[src/rtl/uart_tx_ctrl.sv]
// UART transmitter: serializes one byte per accepted DATA_VALID as
// start / 8 data (LSB first) / optional parity / stop, each bit held
// Prescale clk cycles. TX_OUT and Busy are registered.
module uart_tx_ctrl #(
  parameter int unsigned DATA_W = 8,
  parameter int unsigned PRSC_W = 6
) (
  input  logic              clk,
  input  logic              rst_n,
  input  logic [DATA_W-1:0] P_DATA,
  input  logic              DATA_VALID,
  input  logic              PAR_EN,
  input  logic              PAR_TYP,
  input  logic [PRSC_W-1:0] Prescale,
  output logic              TX_OUT,
  output logic              Busy
);

  localparam int unsigned CNT_W = (DATA_W > 1) ? $clog2(DATA_W) : 1;
  localparam logic [CNT_W-1:0] LAST_BIT = CNT_W'(DATA_W - 1);

  typedef enum logic [2:0] {
    S_IDLE   = 3'd0,
    S_START  = 3'd1,
    S_DATA   = 3'd2,
    S_PARITY = 3'd3,
    S_STOP   = 3'd4
  } state_t;

  state_t              state_q, state_d;
  logic [PRSC_W-1:0]   edge_cnt_q, edge_cnt_d;
  logic [CNT_W-1:0]    bit_cnt_q, bit_cnt_d;
  logic [DATA_W-1:0]   shreg_q, shreg_d;
  logic [PRSC_W-1:0]   prsc_q, prsc_d;
  logic                par_en_q, par_en_d;
  logic                parity_q, parity_d;
  logic                tx_q, tx_d;
  logic                busy_q, busy_d;

  logic                accept;
  logic                bit_done;
  logic                last_bit;

  // Request is only honoured while idle; anything during a frame is dropped.
  assign accept   = (state_q == S_IDLE) && DATA_VALID;
  // Bit boundary; a latched Prescale of 0 wraps the compare to 63 (64 cycles/bit).
  assign bit_done = (edge_cnt_q == PRSC_W'(prsc_q - PRSC_W'(1)));
  assign last_bit = (bit_cnt_q == LAST_BIT);

  assign TX_OUT = tx_q;
  assign Busy   = busy_q;

  // State register.
  always_ff @(posedge clk or negedge rst_n) begin
    if (!rst_n) begin
      state_q <= S_IDLE;
    end else begin
      state_q <= state_d;
    end
  end

  // Next-state logic; unused encodings fall back to IDLE.
  always_comb begin
    state_d = state_q;
    case (state_q)
      S_IDLE: begin
        if (accept) state_d = S_START;
      end
      S_START: begin
        if (bit_done) state_d = S_DATA;
      end
      S_DATA: begin
        if (bit_done && last_bit) state_d = par_en_q ? S_PARITY : S_STOP;
      end
      S_PARITY: begin
        if (bit_done) state_d = S_STOP;
      end
      S_STOP: begin
        if (bit_done) state_d = S_IDLE;
      end
      default: state_d = S_IDLE;
    endcase
  end

  // Datapath next values: frame capture, bit timing and shifting.
  always_comb begin
    edge_cnt_d = edge_cnt_q;
    bit_cnt_d  = bit_cnt_q;
    shreg_d    = shreg_q;
    prsc_d     = prsc_q;
    par_en_d   = par_en_q;
    parity_d   = parity_q;
    case (state_q)
      S_IDLE: begin
        edge_cnt_d = '0;
        bit_cnt_d  = '0;
        if (accept) begin
          shreg_d  = P_DATA;
          prsc_d   = Prescale;
          par_en_d = PAR_EN;
          parity_d = (^P_DATA) ^ PAR_TYP;
        end
      end
      S_START, S_PARITY, S_STOP: begin
        edge_cnt_d = bit_done ? '0 : PRSC_W'(edge_cnt_q + PRSC_W'(1));
      end
      S_DATA: begin
        edge_cnt_d = bit_done ? '0 : PRSC_W'(edge_cnt_q + PRSC_W'(1));
        if (bit_done) begin
          shreg_d   = shreg_q >> 1;
          bit_cnt_d = last_bit ? '0 : CNT_W'(bit_cnt_q + CNT_W'(1));
        end
      end
      default: begin
        edge_cnt_d = '0;
        bit_cnt_d  = '0;
      end
    endcase
  end

  // Output decode from the upcoming state so TX_OUT/Busy register in step with it.
  always_comb begin
    tx_d   = 1'b1;
    busy_d = 1'b0;
    case (state_d)
      S_START: begin
        tx_d   = 1'b0;
        busy_d = 1'b1;
      end
      S_DATA: begin
        tx_d   = shreg_d[0];
        busy_d = 1'b1;
      end
      S_PARITY: begin
        tx_d   = parity_d;
        busy_d = 1'b1;
      end
      S_STOP: begin
        tx_d   = 1'b1;
        busy_d = 1'b1;
      end
      default: begin
        tx_d   = 1'b1;
        busy_d = 1'b0;
      end
    endcase
  end

  // Datapath and output registers.
  always_ff @(posedge clk or negedge rst_n) begin
    if (!rst_n) begin
      edge_cnt_q <= '0;
      bit_cnt_q  <= '0;
      shreg_q    <= '0;
      prsc_q     <= '0;
      par_en_q   <= 1'b0;
      parity_q   <= 1'b0;
      tx_q       <= 1'b1;
      busy_q     <= 1'b0;
    end else begin
      edge_cnt_q <= edge_cnt_d;
      bit_cnt_q  <= bit_cnt_d;
      shreg_q    <= shreg_d;
      prsc_q     <= prsc_d;
      par_en_q   <= par_en_d;
      parity_q   <= parity_d;
      tx_q       <= tx_d;
      busy_q     <= busy_d;
    end
  end

endmodule

[config.mk]
export PLATFORM = asap7
export DESIGN_NAME = uart_tx_ctrl
export DESIGN_NICKNAME = d
export VERILOG_FILES = /design/src/rtl/uart_tx_ctrl.sv
export SDC_FILE = /design/constraint.sdc
export NUM_CORES = 1
export LEC_CHECK = 0
export ABC_AREA = 1
export BUFFER_PORTS_ARGS = -buffer_cell BUFx2_ASAP7_75t_R
export CELL_PAD_IN_SITES_DETAIL_PLACEMENT = 1
export CELL_PAD_IN_SITES_GLOBAL_PLACEMENT = 1
export CORE_ASPECT_RATIO = 1.25
export CORE_MARGIN = 1.2
export CORE_UTILIZATION = 42
export CORNER = TC
export DETAILED_ROUTE_END_ITERATION = 7
export PLACE_DENSITY_LB_ADDON = 0.1
export RECOVER_POWER = 100
export SLEW_MARGIN = 20
export SYNTH_ARGS = -nofsm -noshare
export SYNTH_HDL_FRONTEND = slang
export SYNTH_SLANG_ARGS = --single-unit
[constraint.sdc]
# times in ps, capacitances in fF
create_clock -name clk -period 280 [get_ports clk]
set_input_delay 84 -clock clk [delete_from_list [all_inputs] [get_ports clk]]
set_output_delay 84 -clock clk [all_outputs]
set_load 2 [all_outputs]
==> flow_summary.json, run 1 <==
{
  "netlist_top_cells_area": "DFFASRHQNx1 (38%), NOR2x1 (8.1%), AO21x1 (7.5%), XOR2x2 (6.4%), INVx1 (5.6%)",
  "worst_slack_ps": -37.1,
  "wl_um": 590,
  "die_y_um": 11.9,
  "area_growth_pct": 30.3,
  "cts_tree": "done",
  "path_cells": "BUFx6f, NAND2x2, OAI21x1, NAND2x2, XOR2x1, NOR2x2, NAND2x2, NOR2x2, NOR2x2, AO21x1",
  "cp-endpoint": "shreg_q[5]",
  "status": "finished with violations",
  "drive_gt1_share_pct": 34.8,
  "synthArstFlopShare_pct": 100,
  "io_pins": 21,
  "root_buffer": "BUFx2",
  "slowest_stage": "DFFASRHQNx1",
  "r2r_end": "shreg_q[5]",
  "worstSetupPathType": "reg2reg",
  "wl_m4_um": 24,
  "drc": 0,
  "synth_cell_types": 24,
  "leakage_nw": 29.8,
  "yosys_register_bits": 30,
  "first_pass_iters": 2,
  "hold_path.class": "in2async",
  "setup_viol": 22,
  "end_kind": "flip-flop",
  "port-buffer-count": 20,
  "clk_path_buf_depth": 2,
  "vias": 2110,
  "arrival_ps": 351,
  "die-area_sq_um": 119,
  "min_period_ps": 317,
  "grt_max_degree": 21,
  "syn_inst": 230,
  "rr_worst_depth": 10,
  "fin_skew_ps": 5.43,
  "std_cell_rows": 34,
  "wl_m2_um": 199,
  "die_w_um": 9.99,
  "finalPower_uw": 884,
  "max_freq_ghz": 3.15,
  "drt_iter0_markers": 36,
  "vias_per_cell": 5.45,
  "maxCapViolations": 0,
  "drtAntennaViolNets": 0,
  "ir_worst_vdd_v": 0.00362,
  "netlist_area_sq_um": 30.3,
  "core_area_sq_um": 68.9,
  "ys_top_cells_by_count": "INVx1 (39), DFFASRHQNx1 (30), NOR2x1 (28)",
  "grt_usage_pct": 6.76,
  "clk_latency_ps": 53,
  "regToRegStartpoint": "prsc_q[1]",
  "worstMarginPinSlew_ps": 89.6,
  "path_clk_slew_ps": 33,
  "powerDensity_nw_per_um2": 22400,
  "synth_top_area_share_pct": 37.6,
  "m3_length_um": 336,
  "place_area_sq_um": 37.7,
  "slew_viol_final": 0,
  "grt_pass1_wl_mm": 1.01,
  "dp_hpwl_um": 481,
  "max_stage_delay_ps": 65,
  "ff2ff_setup_slack_ps": -37,
  "fin_area_sq_um": 39.5,
  "yosysMostFrequentCell": "INVx1",
  "final-hold-violation-count": 0,
  "synthesis.yosys.warnings": 1,
  "initial_core_util_pct": 43.9,
  "wl_per_cell_um": 1.52,
  "ctsHtreeMaxLevel": 2,
  "synth_area_per_cell_sq_um": 0.132,
  "synth_top_area_cell": "DFFASRHQNx1",
  "cts_sinks": 30,
  "start_kind": "flip-flop",
  "nets": 337,
  "finalCritPeriodShare_pct": 113,
  "violations": "negative setup slack",
  "grt_pass1_vias": 2190,
  "cts_buffers": 5,
  "startpoint": "prsc_q[1]",
  "antenna_cells": 0,
  "ys_seq_area_share_pct": 37.6,
  "max-slew-margin-rel_pct": 72.0,
  "critPathRequiredTime_ps": 314,
  "path_max_fanout": 9,
  "gr-total-overflow": 0,
  "synthFlopType": "DFFASRHQNx1",
  "gp_congestion": 0.518,
  "rsz0062_at_grt": "true"
}
==> critical path: cells and delay by family, from the launching register on <==
kind                   cells  cell delay, ps
buffers and inverters      1              27
AO/OA/AOI/OAI              2              41
AND/OR/NAND/NOR            6             133
XOR/XNOR                   1              26
flip-flops                 1              65
==> power by group <==
part	switching, mW	leakage (nW)	total [mW]	internal [mW]
sequential	0.0311	4.94	0.213	0.182
clock	0.0461	1.03	0.0954	0.0493
combinational	0.298	23.8	0.576	0.277
==> layout by cell type (no fill, tap or decap), types with 10 or more instances in the layout <==
cell type / count
AO21x1: 26
NAND2x1: 15
AND3x1: 13
AND2x2: 10
TIEHIx1: 30
BUFx2: 28
NOR2x1: 25
INVx1: 38
DFFASRHQNx1: 30
OAI21x1: 13
XOR2x2: 12
BUFx3: 27
==> metal layers <==
| layer | global-route usage (%) | part of all wire [%] |
|---|---|---|
| M2 | 12.4 | 34 |
| M7 | 0 | 0 |
| M5 | 2.22 | 5.1 |
| M6 | 0 | 0 |
| M3 | 16.0 | 57 |
| M4 | 1.71 | 4.1 |
==> worst min path at each step <==
stage                    to  slack [ps]
4_1_cts          state_q[2]          39
6_report       bit_cnt_q[1]          39
2_1_floorplan        TX_OUT          57
3_5_place_dp     shreg_q[7]          69
3_3_place_gp     shreg_q[7]          68
5_1_grt          state_q[1]          37
==> kinds of logic after synthesis <==
family	Yosys count	share of synthesized area [%]
AND/OR/NAND/NOR	87	28.7
AO/OA/AOI/OAI	51	17.1
buffers and inverters	44	7.37
flip-flops	30	37.6
XOR/XNOR	17	9.10
other	1	0.144
==> state kept, by name (all words and copies together), names as in the netlist <==
| name | flops |
|---|---|
| prsc_q | 6 |
| edge_cnt_q | 6 |
| state_q | 3 |
| shreg_q | 8 |
| TX_OUT | 1 |
| parity_q | 1 |
| bit_cnt_q | 3 |
| Busy | 1 |
| par_en_q | 1 |
==> cell type report <==
type                    count  area, sq um
fillers                   549         29.4
multi-input cells         155         17.2
flip-flops and latches     30         11.4
repair buffers             57         5.06
well taps                  68         1.98
inverters                  39         1.72
tie cells                  30         1.31
clock buffers               7        0.773
clock inverters             1       0.0729
==> metrics by stage <==
stage	TNS (ps)	hold WS [ps]	util, %	cells	setup slack, ps
final	-574	39.5	57.3	387	-37.1
after global routing	-850	36.5	57.3	387	-51.5
after CTS	-517	38.6	57.1	385	-34.0
after detailed placement	-317	69.1	54.8	374	-30.5
after global placement	-299	68.1	54.8	374	-31.1
after floorplan	-248	57.3	-	259	-31.4
==> timing repair <==
action | 4_1_cts | 5_1_grt
setup buffers | 3 | 2
hold buffers | 0 | 0
gates resized for setup | 9 | 0
endpoints found under the setup margin | 18 | 22
pin swaps | 7 | 6
hold endpoints to repair | 0 | 0
(Power assumes the default switching activity.)
==> run 2, diff against run 1 <==
Settings changed: CAP_MARGIN set to 20.
Clock period 280 ps to 260 ps, I/O delays scaled along.
==> flow_summary.json, run 2 (synthesis results as in run 1) <==
{
  "status": "finished with violations",
  "violations": "negative setup slack",
  "p_switching_uw": 403,
  "cts_buffers": 5,
  "grt_pass1_vias": 2171,
  "cp.depth": 12,
  "finalNonFillerCells": 398,
  "worst_slack_ps": -65.7,
  "die_w_um": 9.99,
  "place_ws_ps": -60.2,
  "port-buffer-count": 20,
  "grt_pass1_wl_um": 953,
  "drt_iter0_markers": 30,
  "start_kind": "flip-flop",
  "wl_per_cell_um": 1.49,
  "n_fill_cell": 551,
  "ir_worst_vdd_v": 0.00469,
  "hold_slack_ps": 40.8,
  "powerDensity_nw_per_um2": 23900,
  "path_cells": "BUFx3, AND2x4, NAND2x2, NAND2x2, XOR2x1, NOR2x2, NAND2x2, OAI21x1, INVx1, NOR2x1, OAI21x1, NAND2x2",
  "slew_viol_final": 0,
  "switching_share_pct": 41.7,
  "fin_skew_ps": 6.09,
  "hold_path.class": "in2reg",
  "wl_um": 595,
  "dp_cells": 380,
  "rr_worst_depth": 12,
  "worstSetupPathType": "reg2reg",
  "gr-total-overflow": 0,
  "path_clk_slew_ps": 33,
  "clk_latency_ps": 51,
  "largest_reg_flops": 8,
  "vias_per_cell": 5.32,
  "cpMostUsedCell": "NAND2x2",
  "p_int_uw": 563,
  "combPwrFrac_pct": 66.0,
  "drtAntennaViolNets": 0,
  "regToRegStartpoint": "prsc_q[2]",
  "pwr-share-seq_pct": 23.8,
  "initial_core_util_pct": 43.9,
  "arrival_ps": 359,
  "r2r_end": "TX_OUT",
  "cp_num_buf_inv": 2,
  "startpoint": "prsc_q[2]",
  "leakage_nw": 31.5,
  "die-area_sq_um": 119,
  "cts_sinks": 30,
  "clkPwrFrac_pct": 10.2,
  "nets": 348,
  "final_common_cell": "INVx1",
  "drive_gt1_share_pct": 36.4,
  "rsz0062_at_grt": "true",
  "clk_path_buf_depth": 2,
  "io_pins": 21,
  "min_period_ps": 326,
  "critPathRequiredTime_ps": 293,
  "worstHoldEndpoint": "prsc_q[0]",
  "area_growth_pct": 33.3,
  "finalPower_uw": 966,
  "cts_tree": "done",
  "slowest_stage": "DFFASRHQNx1",
  "vias": 2118,
  "gp_congestion": 0.530,
  "first_pass_iters": 3,
  "core_area_sq_um": 68.9,
  "max_stage_delay_ps": 75,
  "reg_top3": "shreg_q (8), edge_cnt_q (6), prsc_q (6)",
  "max_freq_ghz": 3.07,
  "root_buffer": "BUFx2",
  "drc": 0,
  "setup_viol": 22,
  "grt_max_degree": 26,
  "top_register": "shreg_q",
  "ctsHtreeMaxLevel": 2,
  "grt_usage_pct": 6.35,
  "end_kind": "flip-flop",
  "final-hold-violation-count": 0,
  "maxCapViolations": 0,
  "hold_start": "Prescale[0]",
  "dp_hpwl_um": 472,
  "ff2ff_setup_slack_ps": -66,
  "path_delay_family": "simple AND/OR/NAND/NOR gates",
  "path_max_fanout": 6,
  "worstMarginPinSlew_ps": 117,
  "final_cell_mix": "INVx1 (38), BUFx3 (37), DFFASRHQNx1 (30), TIEHIx1 (30)",
  "std_cell_rows": 34,
  "hold_depth": 2,
  "finalCritPeriodShare_pct": 125,
  "max-slew-margin-rel_pct": 63.5,
  "antenna_cells": 0,
  "die_y_um": 11.9,
  "fin_util_pct": 58.6
}
## run 2: cell types whose count changed in the layout (fill, tap and decap cells not counted), sizes merged
cell / delta
BUF: +10
NOR2: +1
## run 2: what timing repair did
action | 4_1_cts | 5_1_grt
resized for setup | 0 | 8
setup buffers | 1 | 8
hold buffers | 0 | 0
setup endpoints to repair | 22 | 22
cloned | 0 | 1
pin swaps | 2 | 17
## run 2: through the flow
stage	area, sq um	TNS (ps)
floorplan	31.8	-581
global placement	38.3	-949
detailed placement	38.3	-1011
CTS	39.2	-1188
global route	40.4	-1337
finish	40.4	-1077
## run 2: power groups by stage
stage / registers (mW) / logic, mW / clock network [mW]
floorplan: 0.241 / 0.456 / 0
global placement: 0.236 / 0.592 / 0
detailed placement: 0.236 / 0.596 / 0
CTS: 0.233 / 0.603 / 0.101
global route: 0.234 / 0.667 / 0.105
finish: 0.230 / 0.637 / 0.0987
## run 2: metal layers
| metal | up-vias | track usage, % | wire length, um |
|---|---|---|---|
| M4 | 20 | 1.47 | 25 |
| M1 | 882 | - | - |
| M5 | 0 | 1.82 | 25 |
| M2 | 1156 | 12.2 | 203 |
| M7 | - | 0 | 0 |
| M6 | 0 | 0 | 0 |
| M3 | 60 | 15.0 | 341 |
## run 2: how the worst max path moves through the flow
stage / endpoint / slack, ps
after global placement: TX_OUT / -57
after floorplan: TX_OUT / -51
after CTS: bit_cnt_q[1] / -68
final: TX_OUT / -66
after detailed placement: TX_OUT / -60
after global routing: TX_OUT / -78
## run 2: cell type report
type	instances	area, sq um	share of cell area (%)
clock buffers	7	0.744	1.84
repair buffers	67	6.08	15.1
well taps	68	1.98	4.91
flip-flops and latches	30	11.4	28.2
multi-input cells	156	17.1	42.3
clock inverters	1	0.0875	0.217
inverters	39	1.72	4.26
tie cells	30	1.31	3.25
